`src/rtl/vending_machine_mp.sv`:
```
// rtl/vending_machine_mp.sv - multi-product vending controller with greedy 5/2/1 coin payout
module vending_machine_mp #(
  parameter int NUM_PRODUCTS = 4,
  parameter int CREDIT_W     = 8,
  parameter int MAX_CREDIT   = 50,
  parameter logic [CREDIT_W*NUM_PRODUCTS-1:0] PRICE_LIST = {8'd15, 8'd12, 8'd10, 8'd7},
  parameter int STOCK_W      = 4,
  parameter int STOCK_INIT   = 4,
  localparam int IDW = (NUM_PRODUCTS > 1) ? $clog2(NUM_PRODUCTS) : 1
) (
  input  logic                    clk,
  input  logic                    reset,
  input  logic [3:0]              coin,
  input  logic                    sel_valid,
  input  logic [IDW-1:0]          sel_id,
  input  logic                    cancel,
  input  logic                    restock,
  output logic                    product_valid,
  output logic [IDW-1:0]          product_id,
  output logic                    change_valid,
  output logic [2:0]              change_coin,
  output logic                    coin_reject,
  output logic                    err_funds,
  output logic                    err_soldout,
  output logic                    busy,
  output logic [CREDIT_W-1:0]     credit,
  output logic [NUM_PRODUCTS-1:0] sold_out
);

  localparam logic [0:0] S_IDLE   = 1'b0;
  localparam logic [0:0] S_CHANGE = 1'b1;

  logic [0:0]          r_state;
  logic [CREDIT_W-1:0] r_credit;
  logic [CREDIT_W-1:0] r_remain;
  logic [STOCK_W-1:0]  r_stock [NUM_PRODUCTS];
  logic                r_product_valid;
  logic [IDW-1:0]      r_product_id;
  logic                r_change_valid;
  logic [2:0]          r_change_coin;
  logic                r_coin_reject;
  logic                r_err_funds;
  logic                r_err_soldout;

  logic [CREDIT_W-1:0] w_price_tab [NUM_PRODUCTS];
  logic [CREDIT_W-1:0] w_coin_val;
  logic [CREDIT_W:0]   w_credit_sum;
  logic                w_coin_any;
  logic                w_coin_ok;
  logic                w_sel_in_range;
  logic [STOCK_W-1:0]  w_sel_stock;
  logic [CREDIT_W-1:0] w_sel_price;
  logic [2:0]          w_pay_coin;
  logic [CREDIT_W-1:0] w_pay_val;

  genvar g;
  generate
    for (g = 0; g < NUM_PRODUCTS; g++) begin : g_prod
      assign w_price_tab[g] = PRICE_LIST[CREDIT_W*g +: CREDIT_W];
      assign sold_out[g]    = (r_stock[g] == '0);
    end
  endgenerate

  // Any pattern other than a single set bit decodes to zero and is rejected.
  always_comb begin
    w_coin_val = '0;
    case (coin)
      4'b0001: w_coin_val = CREDIT_W'(1);
      4'b0010: w_coin_val = CREDIT_W'(2);
      4'b0100: w_coin_val = CREDIT_W'(5);
      4'b1000: w_coin_val = CREDIT_W'(10);
      default: w_coin_val = '0;
    endcase
  end

  assign w_coin_any     = |coin;
  assign w_credit_sum   = {1'b0, r_credit} + {1'b0, w_coin_val};
  assign w_coin_ok      = (w_coin_val != '0) && (w_credit_sum <= (CREDIT_W+1)'(MAX_CREDIT));
  assign w_sel_in_range = (32'(sel_id) < NUM_PRODUCTS);
  assign w_sel_stock    = w_sel_in_range ? r_stock[sel_id] : '0;
  assign w_sel_price    = w_sel_in_range ? w_price_tab[sel_id] : '0;

  always_comb begin
    w_pay_coin = 3'b001;
    w_pay_val  = CREDIT_W'(1);
    if (r_remain >= CREDIT_W'(5)) begin
      w_pay_coin = 3'b100;
      w_pay_val  = CREDIT_W'(5);
    end else if (r_remain >= CREDIT_W'(2)) begin
      w_pay_coin = 3'b010;
      w_pay_val  = CREDIT_W'(2);
    end
  end

  always_ff @(posedge clk or negedge reset) begin
    if (!reset) begin
      r_state         <= S_IDLE;
      r_credit        <= '0;
      r_remain        <= '0;
      r_product_valid <= 1'b0;
      r_product_id    <= '0;
      r_change_valid  <= 1'b0;
      r_change_coin   <= '0;
      r_coin_reject   <= 1'b0;
      r_err_funds     <= 1'b0;
      r_err_soldout   <= 1'b0;
      for (int i = 0; i < NUM_PRODUCTS; i++) r_stock[i] <= STOCK_W'(STOCK_INIT);
    end else begin
      r_product_valid <= 1'b0;
      r_product_id    <= '0;
      r_change_valid  <= 1'b0;
      r_change_coin   <= '0;
      r_coin_reject   <= 1'b0;
      r_err_funds     <= 1'b0;
      r_err_soldout   <= 1'b0;
      if (r_state == S_IDLE) begin
        if (cancel) begin
          r_coin_reject <= w_coin_any;
          if (r_credit != '0) begin
            r_remain <= r_credit;
            r_credit <= '0;
            r_state  <= S_CHANGE;
          end
        end else if (sel_valid) begin
          r_coin_reject <= w_coin_any;
          if (!w_sel_in_range || (w_sel_stock == '0)) begin
            r_err_soldout <= 1'b1;
          end else if (r_credit < w_sel_price) begin
            r_err_funds <= 1'b1;
          end else begin
            r_product_valid  <= 1'b1;
            r_product_id     <= sel_id;
            r_stock[sel_id]  <= w_sel_stock - STOCK_W'(1);
            r_credit         <= '0;
            r_remain         <= r_credit - w_sel_price;
            if (r_credit != w_sel_price) r_state <= S_CHANGE;
          end
        end else if (w_coin_any) begin
          if (w_coin_ok) r_credit <= w_credit_sum[CREDIT_W-1:0];
          else           r_coin_reject <= 1'b1;
        end else if (restock) begin
          for (int i = 0; i < NUM_PRODUCTS; i++) r_stock[i] <= STOCK_W'(STOCK_INIT);
        end
      end else begin
        // Leave CHANGE on the same edge that emits the final coin.
        r_change_valid <= 1'b1;
        r_change_coin  <= w_pay_coin;
        r_remain       <= r_remain - w_pay_val;
        r_coin_reject  <= w_coin_any;
        if (r_remain == w_pay_val) r_state <= S_IDLE;
      end
    end
  end

  assign product_valid = r_product_valid;
  assign product_id    = r_product_id;
  assign change_valid  = r_change_valid;
  assign change_coin   = r_change_coin;
  assign coin_reject   = r_coin_reject;
  assign err_funds     = r_err_funds;
  assign err_soldout   = r_err_soldout;
  assign busy          = (r_state == S_CHANGE);
  assign credit        = r_credit;

endmodule
```
`config.mk`:
```
export PLATFORM = ihp-sg13g2
export DESIGN_NAME = vending_machine_mp
export DESIGN_NICKNAME = d
export VERILOG_FILES = /design/src/rtl/vending_machine_mp.sv
export SDC_FILE = /design/constraint.sdc
export NUM_CORES = 1
export LEC_CHECK = 0
export BUFFER_PORTS_ARGS = -buffer_cell sg13g2_buf_2
export CAP_MARGIN = 10
export CORE_ASPECT_RATIO = 1.5
export CORE_MARGIN = 20
export CORE_UTILIZATION = 33
export DETAILED_ROUTE_END_ITERATION = 8
export PLACE_DENSITY = 0.6
export SLEW_MARGIN = 0
export SYNTH_ARGS = -nofsm -noshare
export SYNTH_HDL_FRONTEND = slang
export SYNTH_SLANG_ARGS = --single-unit
```
`constraint.sdc`:
```
create_clock -name clk -period 3.3 [get_ports clk]
set_input_delay 0.66 -clock clk [delete_from_list [all_inputs] [get_ports clk]]
set_output_delay 0.66 -clock clk [all_outputs]
set_load 0.02 [all_outputs]
```
# Word level (Yosys, flattened, before mapping)
# Cells that the tools add are included.
word_totals:
  ff_bits: 43
  input_bits: 11
  out_inout_bits: 23
  elab_cells: 125
classes:
  n_addsub: 4
  order_cmp: 6
  n_eq_ne: 15
  muxes: 66
  bitwise_logic: 3
  reduce_logical: 17
op_table:
  columns: ["op", "n"]
  rows:
  - ["$mux W8", 15]
  - ["$mux W16", 5]
  - ["$mux W1", 28]
  - ["$logic_not A4 Y1", 5]
  - ["$bmux W8 S2", 1]
  - ["$bwmux W16", 1]
  - ["$pmux W4 S4", 1]
  - ["$reduce_bool A8 Y1", 2]
  - ["$sub A8 B8 Y8", 2]
  - ["$mux W2", 7]
  - ["$mux W4", 3]
  - ["$ne A3 B3 Y1 const B", 4]
  - ["$reduce_and A6 Y1", 2]
  - ["$add A8 B8 Y9", 1]
  - ["$le A9 B6 Y1 const B", 1]
  - ["$mux W3", 3]
  - ["$reduce_bool A3 Y1", 3]
  - ["$bmux W4 S2", 1]
  - ["$demux W4 S2", 1]
  - ["$eq A8 B8 Y1", 1]
  - ["$ge A8 B2 Y1 const B", 1]
  - ["$ge A8 B3 Y1 const B", 1]
  - ["$lt A8 B8 Y1", 1]
  - ["$ne A8 B8 Y1", 1]
  - ["16 further kinds", 20]

# Longest topological paths before layout
# Gate-level depths: netlist of run 1.
logic_depth:
  ltp_word: 11
  ltp_mapped: 12

# Worst setup path after synthesis of run 1
# OpenSTA, ideal clock, no wires.
synth_path:
  path_kind: "input -> register"
  start: "input port coin[0]"
  end: "register r_credit[3], in the netlist credit[3]"
  setup_ns: 0.119
  arrival_ns: 1.879
  required_time_ns: 3.181
  setup_slack_ns: 1.302
  cell_stages: 11
  path_buffers: 2
  path_cell_list: "buf_16 > or2_2 > nor3_2 > xnor2_1 > and2_1 > o21ai_1 > nor4_1 > nor4_2 > buf_8 > or4_1 > nand3_1"
synth_between:
  elab_chain_cells: 7
synth_lines:
  columns: ["item", "line_no", "text"]
  rows:
  - ["from (decl)", "13", "input logic [3:0] coin,"]
  - ["$eq A4 B4 Y1, or another cell as far along", "67", "case (coin)"]
  - ["$pmux W4 S4", "67", null]
  - ["$add A8 B8 Y9", "77", "assign w_credit_sum = {1'b0, r_credit} + {1'b0, w_coin_val};"]
  - ["$le A9 B6 Y1 / $mux W8 (equally long branches)", "78, 139", null]
  - ["$logic_and A1 B1 Y1 / $mux W8 (equally long branches)", "78, 138", null]
  - ["$reduce_bool A3 Y1 (no source line) / $mux W8 (equally long branches)", null, null]
  - ["$reduce_and A6 Y1 (no source line) / $mux W8 (equally long branches)", null, null]
  - ["to (signal assigned)", "139", "if (w_coin_ok) r_credit <= w_credit_sum[CREDIT_W-1:0];"]
  - ["to (decl)", "34", "logic [CREDIT_W-1:0] r_credit;"]
# Parallel ways exist; a longest one is shown, timed or not. The select of a mux whose other input is x is not followed.
# A chain may end at the register's enable or synchronous reset.

# Worst setup path after layout of run 1
layout_path:
  start: "input port coin[1]"
  end: "register r_credit[1], in the netlist credit[1]"
# Same word-level chain as after synthesis.

==> results of run 1 <==
[how the worst max path moves through the flow]
stage,cells after the start,slack [ns],startpoint,to
finish,12,1.00,coin[1],credit[1]
global route,12,0.90,coin[2],credit[1]
CTS,12,1.03,coin[1],credit[1]
detailed placement,12,0.84,coin[1],credit[1]
global placement,12,0.88,coin[0],credit[1]
floorplan,11,1.30,coin[0],credit[3]
[worst max-delay path: stages]
cell and delay [ns]:
buf_2 0.07, buf_1 0.14, or2_2 0.19, nor2_1 0.10, nand3_1 0.15, a21oi_1 0.18, a21o_1 0.17, nor4_1 0.06
nor4_2 0.21, buf_1 0.20, or4_1 0.13, nand3_1 0.09
[layout make-up]
| class | instances | area [um^2] | area share |
|---|---|---|---|
| Timing Repair Buffer | 61 | 502.6 | 0.08746 |
| Inverter | 21 | 117.9 | 0.02052 |
| Clock inverter | 5 | 27.22 | 0.004736 |
| Sequential cell | 43 | 2107 | 0.3666 |
| Multi-Input combinational cell | 268 | 2780 | 0.4837 |
| Clock buffer | 9 | 212.3 | 0.03694 |
[stage by stage]
step	area (um^2)	instances	setup WS (ns)	hold slack, ns
after floorplan	5325	352	1.302	0.2718
after global placement	5507	393	0.8813	0.2717
after detailed placement	5507	393	0.8443	0.2704
after CTS	5746	407	1.034	0.2791
after global routing	5746	407	0.9040	0.2895
final	5746	407	1.002	0.2737
[Yosys cell counts, types with 2 or more instances]
master / number / area (um^2)
a21o_1: 9 / 114.3
a21oi_1: 17 / 154.2
a221oi_1: 8 / 116.1
a22oi_1: 3 / 32.55
and2_1: 13 / 117.9
buf_1: 6 / 43.55
buf_2: 2 / 18.14
buf_4: 5 / 72.58
buf_8: 6 / 141.5
dfrbpq_1: 43 / 2107
inv_1: 19 / 103.4
inv_2: 2 / 14.52
mux2_1: 4 / 72.58
mux4_1: 4 / 152.4
nand2_1: 31 / 225.0
nand2b_1: 13 / 117.9
nand3_1: 9 / 81.65
nand3b_1: 3 / 38.10
nor2_1: 30 / 217.7
nor2_2: 2 / 21.77
nor2b_1: 6 / 54.43
nor3_1: 21 / 190.5
nor4_1: 8 / 87.09
nor4_2: 2 / 43.55
o21ai_1: 47 / 426.4
or2_1: 5 / 45.36
or3_1: 3 / 38.10
or4_1: 7 / 101.6
xnor2_1: 15 / 217.7
xor2_1: 4 / 58.06
[sequential cells by signal (all words and copies together) (netlist names)]
signal,count
r_stock,16
credit,8
r_remain,8
change_coin,3
product_id,2
busy,1
change_valid,1
coin_reject,1
err_funds,1
err_soldout,1
product_valid,1
[layer usage]
layer   global-route usage  part of all wire  vias up
Metal5                   0                 0        -
Metal3             0.07078              0.39       59
Metal2              0.1469              0.59     1227
Metal1                   -                 -     1371
Metal4                   0             0.022        0
[kinds of logic (layout without fill, tap and decap cells)]
kind of cell | count (synthesis) | in the layout
multiplexers | 8 | 8
AND/OR/NAND/NOR | 157 | 157
buffers and inverters | 41 | 96
flip-flops | 43 | 43
AO/OA/AOI/OAI | 84 | 84
XOR/XNOR | 19 | 19
[power by group]
part | internal (mW) | switching (mW) | total, mW
combinational | 0.270 | 0.369 | 0.639
sequential | 0.888 | 0.0924 | 0.980
clock | 0.205 | 0.138 | 0.343
total | 1.36 | 0.599 | 1.96
==> results_dict.tcl, run 1 <==
set metrics [dict create \
    outcome "completed" \
    clock_latency_ns 0.18 \
    route.vias.total 2657 \
    synth_warnings 1 \
    final_core_util 0.3683 \
    wirelength_um 10310 \
    layout.nets 415 \
    taps 0 \
    holdCritStartpoint "busy" \
    postCtsSetupRepairBufs 0 \
    r2r_start "credit[0]" \
    rows 40 \
    nFillCells 1035 \
    seq_area_frac_synth 0.3956 \
    powerDensity_nw_per_um2 341.5 \
    finalPower_mw 1.962 \
    r2r_slack_ns 1.42 \
    r2r_cells 11 \
    avgSynthCellArea_um2 15.13 \
    peakVddDrop_v 0.002716 \
    cts_resized 0 \
    maxCapViolations 0 \
    crit_path_end_kind "flip-flop" \
    dp_hpwl_um 8278 \
    detail-route-antenna-nets 0 \
    synth_nets 363 \
    synth_ff_type "dfrbpq_1" \
    holdPathEnd "change_valid" \
    netlist_area_um2 5325 \
    r2r-end "credit[1]" \
    crit_fanout 8 \
    ys_types 35 \
    critPathRequiredTime_ns 3.35 \
    cts_buffers 9 \
    drive_gt1_frac 0.1229 \
    io_pins 34 \
    cts.htree.levels 3 \
    min_path_cells 0 \
    drc 0 \
    synth_xor_area_frac 0.05179 \
    worst_pin_slew_ns 0.3507 \
    drt_first_pass_iters 4 \
    grt_max_degree 9 \
    criticalPathCategory "primary input to flip-flop" \
    grt_pass1_vias 2611 \
    metal3_length_um 4036 \
    synthSimpleGateAreaFrac 0.2695 \
    grt_pass1_wl_um 16630 \
    start_util 0.3413 \
    timing.fmax_mhz 435.1 \
    vias_per_cell 6.528 \
    yosys_register_bits 43 \
    metal2_length_um 6049 \
    cts_num_sinks 43 \
    hold_viol_final 0 \
    cts_buffer_depth 2 \
    setup_viol 0 \
    die_h_um 195.6 \
    die_w_um 143.7 \
    final_cell_mix "47 x o21ai_1, 43 x dfrbpq_1, 33 x buf_2" \
    fin_skew_ns 0.004040 \
    grt.overflow.total 0 \
    grt_use_total 0.05262 \
    synth-compound-area-share 0.1584 \
    arrival_ns 2.35 \
    wl_metal4_um 222 \
    finalCriticalPeriod_ns 2.298 \
    yosys-mux-area-fraction 0.04225 \
    io_buffers 33 \
    num_antenna_cells 0 \
    path_clk_slew_ns 0.03 \
    drt_iter0_drc 203 \
    hp-class "flip-flop to flip-flop" \
    hold_buffers 0 \
    synth_cells 352 \
    drv_fanout 0 \
    area_growth_pct 7.905 \
    antenna_found_initial 0 \
    drv_slew 0 \
    setup_tns_ns 0 \
    cts_tree "built" \
    synth_comb_area_leader "simple AND/OR/NAND/NOR gates" \
    relSlewSlack 0.8601 \
    period_share 0.6965 \
    rsz0062_at_grt "false" \
    gp_congestion 0.4777 \
    die-area_um2 28110 \
    p_leak_nw 635.5 \
    mostFrequentLayoutCell "o21ai_1" \
    cts-root-buf "buf_8" \
    core_um2 15600 \
    post_drt_wl_per_cell_um 25.33 \
    startpoint_type "primary input" \
]
No activity file was read; power rests on OpenSTA's default activity.
==> inputs of run 2 (changes only) <==
--- a/config.mk
+++ b/config.mk
@@ -5,6 +5,7 @@
 export SDC_FILE = /design/constraint.sdc
 export NUM_CORES = 1
 export LEC_CHECK = 0
+export ABC_AREA = 1
 export BUFFER_PORTS_ARGS = -buffer_cell sg13g2_buf_2
 export CAP_MARGIN = 10
 export CORE_ASPECT_RATIO = 1.5
==> constraint.sdc (replaced) <==
create_clock -name clk -period 2.4 [get_ports clk]
set_input_delay 0.48 -clock clk [delete_from_list [all_inputs] [get_ports clk]]
set_output_delay 0.48 -clock clk [all_outputs]
set_load 0.02 [all_outputs]
==> run 2 against run 1 <==
Against the previous run: sequential power rose by 41%; critical path depth rose by 5; final area fell by 2.7%; cell count rose by 6.6%; register-to-register slack got worse by 0.68 ns; synthesized cell count rose by 7.1%; global-route usage rose by 0.16 points.
==> results_dict.tcl, run 2 <==
set metrics [dict create \
    seq_area_frac_synth 0.4228 \
    relSlewSlack 0.8645 \
    grt_max_degree 9 \
    drt_first_pass_iters 4 \
    postCtsSetupRepairBufs 0 \
    cts_resized 0 \
    crit_path_end_kind "flip-flop" \
    clock_latency_ns 0.18 \
    post_drt_wl_per_cell_um 23.64 \
    criticalPathCategory "primary input to flip-flop" \
    ys_types 28 \
    grt_pass1_wl_um 16150 \
    finalCriticalPeriod_ns 1.887 \
    place_inst 420 \
    whs_ns 0.3052 \
    antenna_found_initial 0 \
    metal3_length_um 3794 \
    arrival_ns 1.93 \
    gp_congestion 0.4916 \
    avgSynthCellArea_um2 13.22 \
    synth_warnings 1 \
    seqCellArea_um2 2107 \
    drc 0 \
    powerDensity_nw_per_um2 473.1 \
    maxCapViolations 0 \
    grt_use_total 0.05425 \
    outcome "completed" \
    grt.overflow.total 0 \
    fin_skew_ns 0.003477 \
    yosys_register_bits 43 \
    num_antenna_cells 0 \
    timing.fmax_mhz 529.9 \
    wl_metal4_um 333 \
    wirelength_um 10260 \
    drive_gt1_frac 0.1889 \
    worst_pin_slew_ns 0.3396 \
    p_leak_nw 587.0 \
    layout.nets 442 \
    die_h_um 190.5 \
    crit_fanout 8 \
    startpoint_type "primary input" \
    drt_iter0_drc 153 \
    critPathRequiredTime_ns 2.45 \
    multiInputGateArea_um2 2511 \
    cts-root-buf "buf_8" \
    rows 39 \
    setup_tns_ns 0 \
    cts.htree.levels 3 \
    nFillCells 994 \
    route.vias.total 2601 \
    area_growth_pct 12.27 \
    post-place-ws_ns 0.3492 \
    die_w_um 140.3 \
    drv_fanout 0 \
    die-area_um2 26730 \
    detail-route-antenna-nets 0 \
    stdcell_count 434 \
    mostFrequentLayoutCell "nand2_1" \
    core_um2 14720 \
    grt_pass1_vias 2517 \
    dp_hpwl_um 8347 \
    synth_nets 388 \
    largest_register_ffs 16 \
    cts_buffers 9 \
    peakVddDrop_v 0.006922 \
    hp-class "flip-flop to flip-flop" \
    cts_buffer_depth 2 \
    cts_num_sinks 43 \
    hold_viol_final 0 \
    top_register "r_stock" \
    synth_ff_type "dfrbpq_1" \
    metal2_length_um 6129 \
    taps 0 \
    yosys.area.top_type "dfrbpq_1" \
    setup_ws_ns 0.5129 \
    io_pins 34 \
    yosys-top-cells-area "dfrbpq_1 42%, nand2_1 9.8%, o21ai_1 6.2%" \
    io_buffers 33 \
    netlist_area_um2 4982 \
    drv_slew 0 \
    hold_buffers 0 \
    final_cell_mix "67 x nand2_1, 52 x inv_1, 43 x dfrbpq_1" \
    netlist.area_leader.share 0.4228 \
    rsz0062_at_grt "false" \
    synthTopCellsByCount "67 x nand2_1, 47 x inv_1, 43 x dfrbpq_1" \
    period_share 0.7863 \
    path_clk_slew_ns 0.03 \
    vias_per_cell 5.993 \
    setup_viol 0 \
    synth.most_common_cell "nand2_1" \
    cts_tree "built" \
    synth_cells 377 \
    start_util 0.3385 \
]
[run 2: changes by cell type in the layout (fill, tap and decap cells not counted), sizes merged, moves of 6 or more]
cell,change
nor2,+10
or4,-7
nand3,+13
or2,-6
a221oi,-7
a22oi,+6
nand2,+51
and2,-8
inv,+38
o21ai,-13
buf,-16
nand2b,-6
nor3,-13
[run 2: worst paths after layout]
check | slack [ns] | cells past startpoint | end | startpoint
min reg2reg | 0.31 | 1 | change_coin[0] | r_remain[1]
min in group asynchronous | 0.51 | 1 | change_coin[0] | reset
max in group asynchronous | 1.23 | 4 | credit[1] | reset
max reg2reg | 0.74 | 15 | r_remain[6] | credit[0]
max | 0.51 | 17 | r_remain[6] | sel_id[0]
min | 0.31 | 1 | change_coin[0] | r_remain[1]
[run 2: area by class of cell]
type	count	share of cell area
Clock buffer	9	0.03795
Clock inverter	5	0.004865
Inverter	59	0.06260
Multi-Input combinational cell	273	0.4489
Sequential cell	43	0.3766
Timing Repair Buffer	45	0.06909
[run 2: critical path, stage by stage]
cell     delay [ns]
buf_2          0.11
inv_4          0.04
nand2_1        0.12
xnor2_1        0.14
nand2_2        0.07
o21ai_1        0.09
nand3_1        0.13
nand2_2        0.06
inv_2          0.04
nand2_2        0.04
nand2_1        0.08
nand2_1        0.05
nand2_2        0.06
buf_1          0.16
a21oi_2        0.10
nand3_1        0.09
o21ai_1        0.05
[run 2: kinds of logic after synthesis]
kind of cell / after synthesis / share of synthesized area
xor+xnor: 15 / 0.04370
simple gates: 188 / 0.3238
flops: 43 / 0.4228
compound gates: 70 / 0.1365
buf+inv: 61 / 0.07320
[run 2: per-stage QoR]
step | cell area [um^2] | util | power [mW]
final | 5594 | 0.3801 | 2.647
after global routing | 5594 | 0.3801 | 2.814
after CTS | 5594 | 0.3801 | 2.668
after detailed placement | 5354 | 0.3638 | 2.191
after global placement | 5354 | 0.3638 | 2.183
after floorplan | 4982 | - | 1.928
[run 2: routing by layer]
metal   track usage  part of all wire  vias to the layer above
Metal4            0             0.032                        0
Metal1            -                 -                     1370
Metal2       0.1547              0.60                     1178
Metal3      0.07251              0.37                       53
Metal5            0                 0                        -
[run 2: where the power goes]
group          internal, mW  switching [mW]  total, mW
combinational         0.308           0.493      0.801
clock                 0.282           0.188      0.470
sequential             1.27           0.107       1.38
total                  1.86           0.787       2.65
==> inputs of run 3 (changes only) <==
--- a/config.mk
+++ b/config.mk
@@ -5,14 +5,14 @@
 export SDC_FILE = /design/constraint.sdc
 export NUM_CORES = 1
 export LEC_CHECK = 0
-export ABC_AREA = 1
+export ABC_AREA = 0
 export BUFFER_PORTS_ARGS = -buffer_cell sg13g2_buf_2
 export CAP_MARGIN = 10
 export CORE_ASPECT_RATIO = 1.5
 export CORE_MARGIN = 20
 export CORE_UTILIZATION = 33
 export DETAILED_ROUTE_END_ITERATION = 8
-export PLACE_DENSITY = 0.6
+export PLACE_DENSITY = 0.62
 export SLEW_MARGIN = 0
 export SYNTH_ARGS = -nofsm -noshare
 export SYNTH_HDL_FRONTEND = slang
==> constraint.sdc (replaced) <==
create_clock -name clk -period 1.5 [get_ports clk]
set_input_delay 0.3 -clock clk [delete_from_list [all_inputs] [get_ports clk]]
set_output_delay 0.3 -clock clk [all_outputs]
set_load 0.02 [all_outputs]
==> run 3 against run 2 <==
Against the previous run: the flow now finishes with violations (negative setup slack); non-clock buffer count grew 117; combinational power grew 120%; sequential share of layout area shrank 6.6 points; sequential power grew 56%; worst hold slack gained 0.00081 ns; cell count grew 17%; wire length grew 8.8%; core utilization grew 5.6 points; total power grew 77%; final area grew 22%; via count grew 15%.
==> results_dict.tcl, run 3 (same netlist as run 1, synthesis figures left out) <==
set metrics [dict create \
    grt_use_total 0.05531 \
    peakVddDrop_v 0.01477 \
    hold_buffers 0 \
    clock_latency_ns 0.17 \
    hold_viol_final 0 \
    wirelength_um 11160 \
    cts-root-buf "buf_8" \
    p_leak_nw 584.7 \
    setup_ws_ns -0.07874 \
    period_share 1.052 \
    setup_viol 13 \
    crit_path_end_kind "flip-flop" \
    finalCriticalPeriod_ns 1.579 \
    detail-route-antenna-nets 0 \
    cellInternalPower_mw 3.242 \
    pwr-share-seq 0.459 \
    io_pins 34 \
    violations "negative setup slack" \
    dp_hpwl_um 8694 \
    crit_fanout 7 \
    die_h_um 195.6 \
    io_buffers 33 \
    layout.nets 516 \
    drt_iter0_drc 208 \
    cts_num_sinks 43 \
    cts_buffers 9 \
    metal3_length_um 4110 \
    swShare 0.3086 \
    placed_area_um2 6133 \
    metal2_length_um 6501 \
    die-area_um2 28110 \
    route.vias.total 2994 \
    area_growth_pct 27.70 \
    antenna_found_initial 0 \
    fin_area_um2 6800 \
    mostFrequentLayoutCell "buf_1" \
    num_antenna_cells 0 \
    clock_power_share 0.159 \
    hp-class "flip-flop to flip-flop" \
    powerDensity_nw_per_um2 689.7 \
    rows 40 \
    fin_skew_ns 0.004050 \
    drc 0 \
    wl_metal4_um 552 \
    grt.overflow.total 0 \
    cts.htree.levels 3 \
    cts_tree "built" \
    critPathRequiredTime_ns 1.55 \
    worst_pin_slew_ns 0.2806 \
    core_um2 15600 \
    nFillCells 982 \
    final_cell_mix "107 x buf_1, 47 x o21ai_1, 43 x buf_2" \
    top_register "r_stock" \
    grt_pass1_wl_um 17570 \
    post_drt_wl_per_cell_um 21.98 \
    taps 0 \
    largest_register_ffs 16 \
    p_switching_mw 1.448 \
    vias_per_cell 5.894 \
    seqCellArea_um2 2112 \
    start_util 0.3413 \
    cts_buffer_depth 2 \
    multiInputGateArea_um2 2881 \
    grt_max_degree 9 \
    drt_first_pass_iters 4 \
    drv_slew 0 \
    arrival_ns 1.63 \
    startpoint_type "primary input" \
    criticalPathCategory "primary input to flip-flop" \
    setup_tns_ns -0.4350 \
    gp_congestion 0.4844 \
    outcome "complete, but fails checks" \
    path_clk_slew_ns 0.03 \
    drive_gt1_frac 0.1850 \
    relSlewSlack 0.8881 \
    maxCapViolations 0 \
    combPwrFrac 0.382 \
    timing.fmax_mhz 633.4 \
    drv_fanout 0 \
    rsz0062_at_grt "true" \
    die_w_um 143.7 \
    grt_pass1_vias 2797 \
]
-- run 3: repair_timing --
| item | in CTS | in global routing |
|---|---|---|
| pin swaps | 20 | 15 |
| resized for setup | 10 | 23 |
| setup buffers | 25 | 9 |
| gates cloned | 0 | 0 |
| endpoints found under the setup margin | 8 | 35 |
-- run 3: stage by stage --
stage,cells,util,power [mW],setup WS [ns],hold WS (ns)
finish,508,0.4358,4.691,-0.07874,0.3060
global route,508,0.4358,4.963,-0.1675,0.3158
CTS,499,0.4248,4.633,-0.02426,0.3115
detailed placement,460,0.3930,3.787,-0.2682,0.3022
global placement,460,0.3930,3.752,-0.2258,0.2936
floorplan,352,-,3.279,-0.1230,0.2718
-- run 3: final cells by class --
type / instances / share of cell area
Multi-Input combinational cell: 268 / 0.4237
Sequential cell: 43 / 0.3106
Timing Repair Buffer: 162 / 0.2124
Clock buffer: 9 / 0.03122
Inverter: 21 / 0.01814
Clock inverter: 5 / 0.004002
-- run 3: metal layers --
metal,GRT usage,vias up,share of wire
Metal1,-,1581,-
Metal2,0.1589,1336,0.58
Metal3,0.07078,77,0.37
Metal4,0,0,0.049
Metal5,0,-,0
-- run 3: worst paths after layout --
path / cells after the start / start / endpoint / slack, ns
min in group asynchronous: 1 / reset / credit[3] / 0.40
setup / recovery: 12 / coin[1] / credit[0] / -0.08
setup reg to reg: 12 / credit[1] / credit[0] / -0.03
max in group asynchronous: 3 / reset / r_stock[1] / 0.68
hold / removal: 2 / r_stock[1] / r_stock[1] / 0.31
hold reg to reg: 2 / r_stock[1] / r_stock[1] / 0.31
-- run 3: power by group through the flow --
| stage | Combinational [mW] | Clock (mW) | Sequential, mW |
|---|---|---|---|
| 6_report | 1.79 | 0.745 | 2.15 |
| 5_1_grt | 1.98 | 0.795 | 2.19 |
| 4_1_cts | 1.72 | 0.762 | 2.15 |
| 3_5_place_dp | 1.63 | 0 | 2.16 |
| 3_3_place_gp | 1.60 | 0 | 2.16 |
| 2_1_floorplan | 1.12 | 0 | 2.15 |
-- run 3: critical path: stages --
cell and delay (ns):
buf_16 0.06, or2_2 0.16, nor3_2 0.10, xnor2_1 0.12
o21ai_1 0.14, o21ai_1 0.12, buf_2 0.10, nor4_2 0.11
nor4_2 0.07, buf_2 0.11, or4_1 0.20, nand3_1 0.04
